--- src/rtl/pc_pkg.sv ---
// pc_pkg: shared widths, PC increment and fetch FSM state encoding for the fetch front end.
//   XLEN          - architectural register/address width
//   PC_INC        - sequential fetch stride in bytes
//   fetch_state_e - BOOT / REQ / WAIT sequencer states
package pc_pkg;
   localparam int XLEN = 32;
   localparam logic [XLEN-1:0] PC_INC = 32'd4;
   typedef enum logic [1:0] {BOOT, REQ, WAIT} fetch_state_e;
endpackage

--- src/rtl/pc_fetch_unit_if.sv ---
// pc_fetch_unit_if: instruction-memory req/gnt/rvalid handshake bundle.
//   req    - fetch request valid (fetch unit -> memory)
//   addr   - fetch address (fetch unit -> memory)
//   gnt    - request accepted this cycle (memory -> fetch unit)
//   rvalid - response data valid (memory -> fetch unit)
//   rdata  - instruction word (memory -> fetch unit)
interface pc_fetch_unit_if;
   import pc_pkg::*;
   logic            req;
   logic [XLEN-1:0] addr;
   logic            gnt;
   logic            rvalid;
   logic [XLEN-1:0] rdata;
   modport master (output req, addr, input gnt, rvalid, rdata);
   modport slave (input req, addr, output gnt, rvalid, rdata);
endinterface

--- src/rtl/Adder.sv ---
// Adder: W-bit adder with carry-in; sum wraps modulo 2^W.
//   A, B - operands
//   C_in - carry-in
//   S    - sum
module Adder #(
   parameter int W = 32
) (
   input  logic [W-1:0] A,
   input  logic [W-1:0] B,
   input  logic         C_in,
   output logic [W-1:0] S
);
   assign S = A + B + {{(W-1){1'b0}}, C_in};
endmodule

--- src/rtl/pc_fetch_unit.sv ---
// pc_fetch_unit: PC register and single-outstanding instruction fetch sequencer.
//   clk, rst                  - clock, asynchronous active-high reset
//   stall_i                   - decode cannot accept; hold instruction output
//   redirect_i, redirect_pc_i - one-cycle redirect pulse and its target
//   imem                      - instruction-memory handshake (master side)
//   instr_valid_o, instr_o, instr_pc_o - fetched instruction to decode
//   misalign_o                - one-cycle pulse when redirect target was not word aligned
module pc_fetch_unit
   import pc_pkg::*;
#(
   parameter logic [XLEN-1:0] RESET_PC = 32'h0000_0000
) (
   input  logic                   clk,
   input  logic                   rst,
   input  logic                   stall_i,
   input  logic                   redirect_i,
   input  logic [XLEN-1:0]        redirect_pc_i,
   pc_fetch_unit_if.master        imem,
   output logic                   instr_valid_o,
   output logic [XLEN-1:0]        instr_o,
   output logic [XLEN-1:0]        instr_pc_o,
   output logic                   misalign_o
);
   fetch_state_e    state;
   logic [XLEN-1:0] pc;
   logic [XLEN-1:0] pend_pc;
   logic [XLEN-1:0] pc_next;
   logic            kill;
   logic            fire;

   Adder #(.W(XLEN)) u_adder (
      .A   (pc),
      .B   (PC_INC),
      .C_in(1'b0),
      .S   (pc_next)
   );

   // No new request while a held instruction is blocked by decode.
   assign imem.req  = (state == REQ) && !(instr_valid_o && stall_i);
   assign imem.addr = pc;
   assign fire      = imem.req && imem.gnt;

   always_ff @(posedge clk or posedge rst) begin
      if (rst) begin
         state         <= BOOT;
         pc            <= RESET_PC;
         pend_pc       <= '0;
         kill          <= 1'b0;
         instr_valid_o <= 1'b0;
         instr_o       <= '0;
         instr_pc_o    <= '0;
         misalign_o    <= 1'b0;
      end else begin
         misalign_o <= redirect_i && (redirect_pc_i[1:0] != 2'b00);
         if (instr_valid_o && !stall_i) instr_valid_o <= 1'b0;
         if (redirect_i) begin
            pc            <= {redirect_pc_i[XLEN-1:2], 2'b00};
            instr_valid_o <= 1'b0;
            // A grant taken or a response pending now belongs to the old path.
            case (state)
               BOOT: state <= REQ;
               REQ: if (fire) begin
                  state <= WAIT;
                  kill  <= 1'b1;
               end
               WAIT: if (imem.rvalid) begin
                  state <= REQ;
                  kill  <= 1'b0;
               end else kill <= 1'b1;
               default: state <= BOOT;
            endcase
         end else begin
            case (state)
               BOOT: state <= REQ;
               REQ: if (fire) begin
                  pend_pc <= pc;
                  pc      <= pc_next;
                  state   <= WAIT;
               end
               WAIT: if (imem.rvalid) begin
                  state <= REQ;
                  if (kill) kill <= 1'b0;
                  else begin
                     instr_o       <= imem.rdata;
                     instr_pc_o    <= pend_pc;
                     instr_valid_o <= 1'b1;
                  end
               end
               default: state <= BOOT;
            endcase
         end
      end
   end
endmodule
--- src/flat_wrapper.sv ---
// flat-port wrapper written by rule: the top's interface ports become plain ports
module pc_fetch_unit_flat import pc_pkg::*;
#(
   parameter logic [XLEN-1:0] RESET_PC = 32'h0000_0000
)
  (clk, rst, stall_i, redirect_i, redirect_pc_i, instr_valid_o, instr_o, instr_pc_o, misalign_o, imem_req, imem_addr, imem_gnt, imem_rvalid, imem_rdata);
  pc_fetch_unit_if imem_i ();
  input  logic clk;
  input  logic rst;
  input  logic stall_i;
  input  logic redirect_i;
  input  logic [XLEN-1:0] redirect_pc_i;
  output logic instr_valid_o;
  output logic [XLEN-1:0] instr_o;
  output logic [XLEN-1:0] instr_pc_o;
  output logic misalign_o;
  output wire logic [$bits(imem_i.req)-1:0] imem_req;
  output wire logic [$bits(imem_i.addr)-1:0] imem_addr;
  input wire logic [$bits(imem_i.gnt)-1:0] imem_gnt;
  input wire logic [$bits(imem_i.rvalid)-1:0] imem_rvalid;
  input wire logic [$bits(imem_i.rdata)-1:0] imem_rdata;
  assign imem_req = imem_i.req;
  assign imem_addr = imem_i.addr;
  assign imem_i.gnt = imem_gnt;
  assign imem_i.rvalid = imem_rvalid;
  assign imem_i.rdata = imem_rdata;
  pc_fetch_unit #(.RESET_PC(RESET_PC)) u_core (.clk(clk), .rst(rst), .stall_i(stall_i), .redirect_i(redirect_i), .redirect_pc_i(redirect_pc_i), .imem(imem_i), .instr_valid_o(instr_valid_o), .instr_o(instr_o), .instr_pc_o(instr_pc_o), .misalign_o(misalign_o));
endmodule
--- config.mk ---
export PLATFORM = asap7
export DESIGN_NAME = pc_fetch_unit_flat
export DESIGN_NICKNAME = d
export VERILOG_FILES = /design/src/rtl/pc_pkg.sv /design/src/rtl/pc_fetch_unit_if.sv /design/src/rtl/Adder.sv /design/src/rtl/pc_fetch_unit.sv /design/src/flat_wrapper.sv
export SDC_FILE = /design/constraint.sdc
export NUM_CORES = 1
export LEC_CHECK = 0
export BUFFER_PORTS_ARGS = -buffer_cell BUFx4_ASAP7_75t_R
export CAP_MARGIN = 20
export CORE_ASPECT_RATIO = 1.25
export CORE_MARGIN = 1
export CORE_UTILIZATION = 45
export CORNER = WC
export CTS_CLUSTER_DIAMETER = 50
export DETAILED_ROUTE_END_ITERATION = 16
export PLACE_DENSITY_LB_ADDON = 0.15
export SLEW_MARGIN = 20
export SYNTH_ARGS = -nofsm -noshare
export SYNTH_HDL_FRONTEND = slang
export SYNTH_HIERARCHICAL = 1
export SYNTH_MINIMUM_KEEP_SIZE = 0
export SYNTH_SLANG_ARGS = --single-unit
export TNS_END_PERCENT = 5
--- constraint.sdc ---
# times in ps, capacitances in fF
create_clock -name clk -period 725 [get_ports clk]
set_clock_uncertainty 20 [all_clocks]
set_input_delay 72.5 -clock clk [delete_from_list [all_inputs] [get_ports clk]]
set_output_delay 72.5 -clock clk [all_outputs]
set_load 2 [all_outputs]
# Yosys cells after proc, flatten, opt, wreduce, memory -nomap -nowiden
# Index checks and enable logic that the tools add are counted.
# word_totals
ramBits	0
mem_bits_ro	0
latchBits	0
input_bits	70
wordCells	52
out_inout_bits	99
ff_bits	133
mem_count	0
# op_classes
shifts	0
multipliers	0
n_eq_ne	5
reduce_logical	19
bitwise	2
div	0
n_addsub	1
mux	17
order_cmp	0
# op_table
op	n
$mux 32	3
$add 32x3->32 const B	1
$reduce_bool 2->1	6
$mux 1	10
$reduce_and 4->1	2
$pmux 2 s3	1
$logic_and 1x1->1	5
$mux 2	2
$reduce_and 2->1	2
$ne 3x2->1 const B	1
$reduce_and 3->1	1
$eq 2x1->1 const B	1
$eq 2x2->1 const B	1
$logic_not 1->1	2
$logic_not 2->1	1
$ne 2x1->1 const B	1
$ne 2x2->1 const B	1
$not 1->1	2
$pmux 1 s2	1

# Depth between registers and ports, before layout
# Gate-level depths: netlist of run 1.
# depth
word_depth	7
depth_mapped	15
mapped_depth_nobuf	15

# Modules after synthesis
# Netlist of run 1, hierarchy kept.
# by_module_without_submodules
module	n_inst	cells_each	seq_area_each_um2	area_per_inst_um2
pc_fetch_unit	1	617	50.418	93.676
Adder	1	266	0.000	30.851

# Worst setup path before layout of run 1
# Ideal clock, no wire load.
# synth_path
path_type	reg2reg
start	register u_core.pc[3] (netlist: u_core/imem.addr[3])
end	register u_core.pc[29] (netlist: u_core/imem.addr[29])
path_buffers	0
path_stages_with_launch	13
period_less_slack_ps	624.1
arrival_time_ps	570.0
setup_slack_ps	100.9
required_time_ps	670.9
setup_time_ps	34.1
cell_sequence	DFFASRHQNx1 -> INVx1 -> XOR2x2 -> OA211x2 -> OA21x2 -> OA21x2 -> OR3x2 -> AOI221x1 -> OA211x2 -> XNOR2x1 -> AND2x2 -> AO21x1 -> OA22x2
# synth_via
elab_chain_cells	4
# synth_rtl
element	line	rtl
start, declared	pc_fetch_unit.sv:25	logic [XLEN-1:0] pc;
start signal, assigned	pc_fetch_unit.sv:57	pc <= {redirect_pc_i[XLEN-1:2], 2'b00};
start signal, assigned	pc_fetch_unit.sv:77	pc <= pc_next;
$add 32x3->32	Adder.sv:13	assign S = A + B + {{(W-1){1'b0}}, C_in};
via u_core.pc_next[29]	pc_fetch_unit.sv:27	logic [XLEN-1:0] pc_next;
$mux 32	pc_fetch_unit.sv:75	REQ: if (fire) begin
$mux 32	pc_fetch_unit.sv:73	case (state)
$mux 32	pc_fetch_unit.sv:56	if (redirect_i) begin
# The timed path passes the listed nets, and every way through them passes these cells. The select of a mux whose other input is x is not followed.
# A chain may end at the register's enable or synchronous reset.

# Worst setup path in the final report of run 1
# Ends and elaborated chain as after synthesis.

==> results of run 1 <==
-- layout make-up --
cell class	count	share of cell area, %
clock inverters	14	0.771
well taps	136	2.41
multi-input cells	587	39.1
repair buffers	278	15.6
flip-flops and latches	133	30.7
inverters	112	3.04
tie cells	233	6.20
clock buffers	18	2.15
-- registers in the layout (all words and copies together), names as in the netlist --
register	flops
u_core/imem.addr	32
u_core/instr_o	32
u_core/instr_pc_o	32
u_core/instr_valid_o	1
u_core/kill	1
u_core/misalign_o	1
u_core/pend_pc	32
u_core/state	2
-- worst min-delay path: stages --
cell   delay [ps]
BUFx2          23
BUFx4          40
INVx6          57
-- power groups by stage --
stage | Sequential (µW) | Combinational [µW] | Clock [µW]
after floorplan | 324 | 387 | 0
after global placement | 329 | 502 | 0
after detailed placement | 330 | 505 | 0
after CTS | 326 | 514 | 165
after global routing | 331 | 540 | 171
final | 326 | 515 | 163
-- Yosys cell counts (all sizes together) (3+ instances only) --
| library cell | count |
|---|---|
| XOR2 | 47 |
| DFFASRHQN | 133 |
| OR2 | 38 |
| OAI21 | 4 |
| NOR2 | 5 |
| AO221 | 10 |
| XNOR2 | 11 |
| AND2 | 90 |
| AOI21 | 67 |
| OA21 | 73 |
| AND4 | 3 |
| INV | 112 |
| MAJ | 35 |
| OA211 | 8 |
| AND3 | 48 |
| AO21 | 55 |
| OA22 | 31 |
| AO32 | 6 |
| NAND2 | 39 |
| BUF | 49 |
| OR3 | 7 |
-- metrics by stage --
step | instances | worst slack [ps] | hold slack [ps]
CTS | 1510 | 62.7 | 0.644
global route | 1511 | 48.6 | 2.94
detailed placement | 1379 | 71.0 | 68.1
floorplan | 1114 | 101 | 63.9
global placement | 1377 | 76.9 | 67.0
finish | 1511 | 68.2 | 2.28
-- per-layer routing --
metal  share of wire [%]  vias up  GRT usage (%)
M2                    40     5175           22.3
M4                   7.4       93           2.28
M6                     0        0              0
M1                     -     3657              -
M5                   3.1        0           2.73
M3                    50      430           19.1
M7                     0        -              0
-- what timing repair did --
action	CTS	global route
setup buffers	0	0
endpoints found under the hold margin	143	1
hold buffers	99	1
setup endpoints to repair	0	0
-- how the worst max path moves through the flow --
stage,startpoint,cells past startpoint,slack [ps],endpoint
2_1_floorplan,u_core/imem.addr[3],12,101,u_core/imem.addr[29]
3_3_place_gp,u_core/imem.addr[3],12,77,u_core/imem.addr[29]
3_5_place_dp,u_core/imem.addr[3],12,71,u_core/imem.addr[29]
4_1_cts,u_core/imem.addr[3],12,63,u_core/imem.addr[29]
5_1_grt,u_core/imem.addr[4],12,49,u_core/imem.addr[29]
6_report,u_core/imem.addr[3],12,68,u_core/imem.addr[29]
-- kinds of logic after synthesis --
logic type / Yosys count / share of synthesized area (%)
AND/OR/NAND/NOR: 234 / 17.0
buffers and inverters: 161 / 7.76
AO/OA/AOI/OAI: 258 / 23.2
other: 2 / 0.0702
flip-flops: 133 / 40.5
adder cells (fa/ha/maj): 37 / 4.02
XOR/XNOR: 58 / 7.52
==> impl_metrics.tcl, run 1 <==
set metrics [dict create \
    status "complete, no violations" \
    wl_per_cell_um 1.78 \
    syn2layout_area_growth_pct 32.1 \
    relSlewSlack_pct 19.6 \
    vias 9355 \
    place_hpwl_um 1980 \
    sw_frac_of_total_pct 35.0 \
    drc_errors 0 \
    tightest_slew_ps 257 \
    critPathBufInv 1 \
    power.internal_uw 651 \
    drt_wl_total_um 2690 \
    arrival_ps 729 \
    max_stage_delay_ps 100 \
    end_kind "flop" \
    syn_area_um2 125 \
    synth_flop_cell "DFFASRHQNx1" \
    io_buffer_count 168 \
    path_cells "INVx1, XOR2x2, OA211x2, OA21x2, OA21x2, OR3x2, AOI221x1, OA211x2, XNOR2x1, AND2x2, AO21x1, OA22x2" \
    die_w_um 16.9 \
    final.period_utilization_pct 90.6 \
    final_cell_mix "BUFx4 (169), TIEHIx1 (138), DFFASRHQNx1 (133)" \
    cp-start-kind "flop" \
    grt_start_max_net_pins 86 \
    antenna_cells 0 \
    fp-row-count 68 \
    rsz0062_at_grt "no" \
    gr-total-overflow 0 \
    dr_wl_m3_um 1340 \
    period_needed_ps 657 \
    clk_pin_slew_ps 25 \
    io_pins 169 \
    yosysTopAreaCellShare_pct 40.5 \
    ff2ff_path_depth 12 \
    core_area_um2 273 \
    cts-resized-gates 0 \
    max_cap_violations 0 \
    pwr_density_cell_nw_per_um2 6110 \
    cp_top_family "compound AO/OA/AOI/OAI gates" \
    cts-root-buf "BUFx4" \
    p_clk_share_pct 16.3 \
    antenna_left 0 \
    dieArea_um2 348 \
    cts_tree "done" \
    r2r_slack_ps 68 \
    drtPass1Iterations 4 \
    h-tree-depth 4 \
    report.power.total_uw 1000 \
    cp_max_fo 4 \
    regArea_um2 50.4 \
    die_h_um 20.6 \
    multi_input_area_um2 64.4 \
    critPathKind "flop to flop" \
    yosysUniqueCellTypes 42 \
    clk_latency_ps 125 \
    grt_pass1_vias 8788 \
    postLayoutCoreUtil_pct 60.3 \
    cts_made_buffers 17 \
    num-fill-cells 1519 \
    maxSlewViolCount 0 \
    postSynthAreaPerCell_um2 0.141 \
    vias_per_cell 6.19 \
    fin_area_um2 164 \
    cp.required_ps 797 \
    reg2reg_to "u_core/imem.addr[29]" \
    place_congestion 0.545 \
    power.leakage_uw 1.63 \
    synth_seq_area_share_pct 40.5 \
    nNetsFinal 1434 \
    peakVddDrop_mv 2.03 \
    comb_power_share_pct 51.3 \
    fmax_mhz 1520 \
    synth_area_leaders "DFFASRHQNx1 (40%), AOI21x1 (6.3%), AND2x2 (6.1%), OA21x2 (6.0%), XOR2x2 (5.9%)" \
    cts_sinks 133 \
    post_dp_cell_area_um2 152 \
    dr_wl_m4_um 198 \
    ys_seq_elements 133 \
    cts_buffer_depth 2 \
    seqPwrFrac_pct 32.5 \
    drive_above_1_share_pct 47.2 \
    setup_viol 0 \
    switching_power_uw 351 \
    synth_top_cell_by_area "DFFASRHQNx1" \
    worstReg2RegStart "u_core/imem.addr[3]" \
    final_common_cell "BUFx4" \
    synth_cells 883 \
    grt_pass1_wl_um 4320 \
    first_iter_violations 139 \
    start_util_pct 45.7 \
    wl_m2_um 1070 \
    tns_ps 0 \
    hp-class "input pin to asynchronous set/reset pin" \
    hold_viol 0 \
    async_flop_share_pct 100 \
    crit_slowest_cell "DFFASRHQNx1" \
    track_usage_pct 9.49 \
    yosysWarnings 34 \
]
Note: power is estimated with default switching activity, not from simulation.
==> run 2: changes to the inputs <==
--- a/config.mk
+++ b/config.mk
@@ -5,7 +5,7 @@
 export SDC_FILE = /design/constraint.sdc
 export NUM_CORES = 1
 export LEC_CHECK = 0
-export BUFFER_PORTS_ARGS = -buffer_cell BUFx4_ASAP7_75t_R
+export BUFFER_PORTS_ARGS = -buffer_cell BUFx2_ASAP7_75t_R
 export CAP_MARGIN = 20
 export CORE_ASPECT_RATIO = 1.25
 export CORE_MARGIN = 1
@@ -14,6 +14,7 @@
 export CTS_CLUSTER_DIAMETER = 50
 export DETAILED_ROUTE_END_ITERATION = 16
 export PLACE_DENSITY_LB_ADDON = 0.15
+export REMOVE_ABC_BUFFERS = 1
 export SLEW_MARGIN = 20
 export SYNTH_ARGS = -nofsm -noshare
 export SYNTH_HDL_FRONTEND = slang
==> impl_metrics.tcl, run 2 (same netlist as run 1, synthesis figures left out) <==
set metrics [dict create \
    cp_top_family "compound AO/OA/AOI/OAI gates" \
    grt_pass1_wl_um 4190 \
    place_congestion 0.540 \
    track_usage_pct 9.18 \
    drive_above_1_share_pct 47.4 \
    arrival_ps 729 \
    maxSlewViolCount 0 \
    drc_errors 0 \
    vias_per_cell 6.09 \
    end_kind "flop" \
    cp-start-kind "flop" \
    drt_wl_total_um 2600 \
    max_stage_delay_ps 100 \
    grt_start_max_net_pins 63 \
    power.leakage_uw 1.52 \
    period_needed_ps 658 \
    num-fill-cells 1569 \
    fp-row-count 68 \
    antenna_cells 0 \
    ff2ff_path_depth 12 \
    cp_max_fo 4 \
    cts_tree "done" \
    cts_setup_buffers 0 \
    cts_made_buffers 17 \
    hp-class "input pin to flop" \
    final_common_cell "BUFx2" \
    clk_latency_ps 125 \
    clk_pin_slew_ps 24 \
    wl_per_cell_um 1.72 \
    status "complete, no violations" \
    setup_viol 0 \
    pwr_density_cell_nw_per_um2 6080 \
    grt_pass1_vias 8527 \
    dp_cells 1382 \
    cts-root-buf "BUFx4" \
    core_area_um2 273 \
    tightest_slew_ps 271 \
    h-tree-depth 4 \
    critPathBufInv 1 \
    io_buffer_count 168 \
    tns_ps 0 \
    postLayoutCoreUtil_pct 59.0 \
    max_cap_violations 0 \
    final_cell_mix "BUFx2 (273), TIEHIx1 (138), DFFASRHQNx1 (133)" \
    start_util_pct 45.7 \
    cts_sinks 133 \
    syn2layout_area_growth_pct 29.1 \
    peakVddDrop_mv 2.62 \
    place_hpwl_um 1930 \
    first_iter_violations 126 \
    relSlewSlack_pct 15.3 \
    report.power.total_uw 978 \
    gr-total-overflow 0 \
    crit_slowest_cell "DFFASRHQNx1" \
    vias 9245 \
    final.period_utilization_pct 90.7 \
    hold_buffers 103 \
    cts-resized-gates 0 \
    worstHoldPathCells 4 \
    fmax_mhz 1520 \
    die_h_um 20.6 \
    layout.cells.non_filler 1517 \
    critPathKind "flop to flop" \
    cp.depth 12 \
    dieArea_um2 348 \
    antenna_left 0 \
    cp.required_ps 797 \
    r2r_slack_ps 67 \
    drtPass1Iterations 4 \
    cts_buffer_depth 2 \
    die_w_um 16.9 \
    rsz0062_at_grt "no" \
    path_cells "INVx1, XOR2x2, OA211x2, OA21x2, OA21x2, OR3x2, AOI221x1, OA211x2, XNOR2x1, AND2x2, AO21x1, OA22x2" \
    nNetsFinal 1440 \
    hold_viol 0 \
    io_pins 169 \
]
==> run 2: path summary, 6_finish.rpt <==
kind | from | to
setup / recovery | u_core/imem.addr[4] | u_core/imem.addr[29]
hold / removal | imem_rvalid | u_core/state[1]
setup reg to reg | u_core/imem.addr[4] | u_core/imem.addr[29]
hold reg to reg | u_core/pend_pc[14] | u_core/pend_pc[14]
max in group asynchronous | rst | u_core/pend_pc[3]
min in group asynchronous | rst | u_core/instr_pc_o[18]
==> run 2: stage by stage <==
stage	hold WS (ps)	setup slack [ps]	cell area (µm²)
after detailed placement	68.0	71.6	148
final	7.97	67.3	161
after global placement	67.3	79.9	147
after floorplan	55.2	-0.231	130
after CTS	3.09	65.9	161
after global routing	2.26	47.8	161
==> run 2: area by class of cell <==
type                            count  area (µm²)  area share [%]
Multi-Input combinational cell    587        64.4            40.0
Sequential cell                   133        50.4            31.4
Timing Repair Buffer              284        21.7            13.5
Tie cell                          233        10.2            6.34
Inverter                          112        4.97            3.09
Clock buffer                       23        4.40            2.74
Tap cell                          136        3.97            2.47
Clock inverter                      9       0.787           0.490
==> run 2: worst reg2reg max path: stages, from the launching register on <==
cell         delay (ps)
DFFASRHQNx1         100
INVx1                37
XOR2x2               56
OA211x2              56
OA21x2               33
OA21x2               38
OR3x2                61
AOI221x1             44
OA211x2              56
XNOR2x1              32
AND2x2               30
AO21x1               29
OA22x2               32
==> run 2: report_power, final <==
group / internal, µW / switching (µW)
registers: 281 / 43.6
logic: 247 / 230
clock network: 103 / 71.4
total: 631 / 345
==> run 2: routing by layer <==
metal	global-route usage [%]	wire length, µm	up-vias
M7	0	0	-
M6	0	0	0
M4	2.41	204	87
M2	22.5	1080	5073
M3	17.8	1250	417
M5	2.40	71	0
M1	-	-	3668
==> run 3: changes to the inputs <==
--- a/config.mk
+++ b/config.mk
@@ -14,7 +14,6 @@
 export CTS_CLUSTER_DIAMETER = 50
 export DETAILED_ROUTE_END_ITERATION = 16
 export PLACE_DENSITY_LB_ADDON = 0.15
-export REMOVE_ABC_BUFFERS = 1
 export SLEW_MARGIN = 20
 export SYNTH_ARGS = -nofsm -noshare
 export SYNTH_HDL_FRONTEND = slang
==> impl_metrics.tcl, run 3 (same netlist as run 1, synthesis figures left out) <==
set metrics [dict create \
    vias 9331 \
    cp-endpoint "u_core/imem.addr[29]" \
    grt_pass1_wl_um 4330 \
    status "complete, no violations" \
    maxSlewViolCount 0 \
    period_needed_ps 665 \
    post_dp_cell_area_um2 147 \
    cp.required_ps 796 \
    grt_pass1_vias 8741 \
    dr_wl_m4_um 218 \
    die_w_um 16.9 \
    clk_pin_slew_ps 24 \
    cts_sinks 133 \
    wl_per_cell_um 1.77 \
    nNetsFinal 1434 \
    dr_wl_m3_um 1300 \
    comb_power_share_pct 48.8 \
    final_common_cell "BUFx2" \
    r2r_slack_ps 60 \
    final_cell_mix "BUFx2 (269), TIEHIx1 (138), DFFASRHQNx1 (133)" \
    final.period_utilization_pct 91.8 \
    fin_ws_ps 59.8 \
    grt_start_max_net_pins 83 \
    dieArea_um2 348 \
    seqPwrFrac_pct 33.3 \
    fmax_mhz 1500 \
    h-tree-depth 4 \
    sw_frac_of_total_pct 35.4 \
    cts_tree "done" \
    cts-root-buf "BUFx4" \
    worstHoldStart "stall_i" \
    cp-startpoint "u_core/imem.addr[4]" \
    power.internal_uw 632 \
    drc_errors 0 \
    cts-resized-gates 0 \
    tightest_slew_ps 214 \
    cts_buffer_depth 2 \
    drt_wl_total_um 2680 \
    end_kind "flop" \
    switching_power_uw 347 \
    tns_ps 0 \
    peakVddDrop_mv 2.03 \
    track_usage_pct 9.53 \
    arrival_ps 736 \
    critPathKind "flop to flop" \
    clk_latency_ps 128 \
    drtPass1Iterations 4 \
    first_iter_violations 186 \
    vias_per_cell 6.18 \
    syn2layout_area_growth_pct 28.5 \
    place_hpwl_um 1970 \
    setup_viol 0 \
    reg2reg_to "u_core/imem.addr[29]" \
    num-fill-cells 1576 \
    power.leakage_uw 1.51 \
    pwr_density_cell_nw_per_um2 6130 \
    fp-row-count 68 \
    worstReg2RegStart "u_core/imem.addr[4]" \
    ff2ff_path_depth 12 \
    die_h_um 20.6 \
    start_util_pct 45.7 \
    antenna_cells 0 \
    postLayoutCoreUtil_pct 58.7 \
    antenna_left 0 \
    io_pins 169 \
    cp_max_fo 4 \
    max_cap_violations 0 \
    drive_above_1_share_pct 47.2 \
    place_ws_ps 70.1 \
    wl_m2_um 1070 \
    fin_area_um2 160 \
    core_area_um2 273 \
    cts_made_buffers 17 \
    relSlewSlack_pct 33.1 \
    gr-total-overflow 0 \
    p_clk_share_pct 17.9 \
    rsz0062_at_grt "no" \
    hold_viol 0 \
    cp-start-kind "flop" \
    hp-class "input pin to flop" \
    place_congestion 0.536 \
    hold_slack_ps 3.47 \
    io_buffer_count 168 \
]
-- run 3: layout make-up --
class | instances | area [µm²] | area share, %
tap | 136 | 3.97 | 2.48
inverter | 112 | 5.00 | 3.13
sequential | 133 | 50.4 | 31.5
tie | 233 | 10.2 | 6.37
timing repair buffer | 278 | 20.8 | 13.0
clock buffer | 23 | 4.48 | 2.80
clock inverter | 9 | 0.787 | 0.492
multi-input combinational | 587 | 64.4 | 40.2
-- run 3: power groups by stage --
stage	Sequential (µW)	Combinational, µW	Clock (µW)
2_1_floorplan	324	387	0
3_3_place_gp	329	465	0
3_5_place_dp	330	468	0
4_1_cts	327	477	178
5_1_grt	331	504	183
6_report	326	478	175
-- run 3: per-stage QoR --
| stage | total power (µW) | cells |
|---|---|---|
| 2_1_floorplan | 711 | 1114 |
| 3_3_place_gp | 794 | 1377 |
| 3_5_place_dp | 799 | 1379 |
| 4_1_cts | 982 | 1511 |
| 5_1_grt | 1020 | 1511 |
| 6_report | 980 | 1511 |
-- run 3: repair_timing --
item / CTS / global route
hold endpoints to repair: 148 / 0
hold buffers: 100 / 0
endpoints found under the setup margin: 0 / 0
setup buffers: 0 / 0
-- run 3: how the worst min path moves through the flow --
stage / to / slack, ps / cells past startpoint
6_report: u_core/instr_valid_o / 3 / 5
5_1_grt: u_core/imem.addr[12] / 0.9 / 4
4_1_cts: u_core/instr_valid_o / 0.6 / 5
3_5_place_dp: u_core/pend_pc[28] / 68 / 1
3_3_place_gp: u_core/pend_pc[21] / 67 / 1
2_1_floorplan: u_core/state[0] / 64 / 1
-- run 3: worst max-delay path, stage by stage (launching register included) --
cell and delay (ps):
DFFASRHQNx1 100, INVx1 36, XOR2x2 55, OA211x2 56
OA21x2 33, OA21x2 37, OR3x2 62, AOI221x1 46
OA211x2 57, XNOR2x1 31, AND2x2 31, AO21x1 29
OA22x2 33
-- run 3: per-layer routing --
layer / share of wire, % / global-route usage [%] / vias to the layer above
M1: - / - / 3655
M2: 40 / 22.6 / 5109
M3: 49 / 18.8 / 473
M4: 8.1 / 2.44 / 94
M5: 3.5 / 2.93 / 0
M6: 0 / 0 / 0
M7: 0 / 0 / -
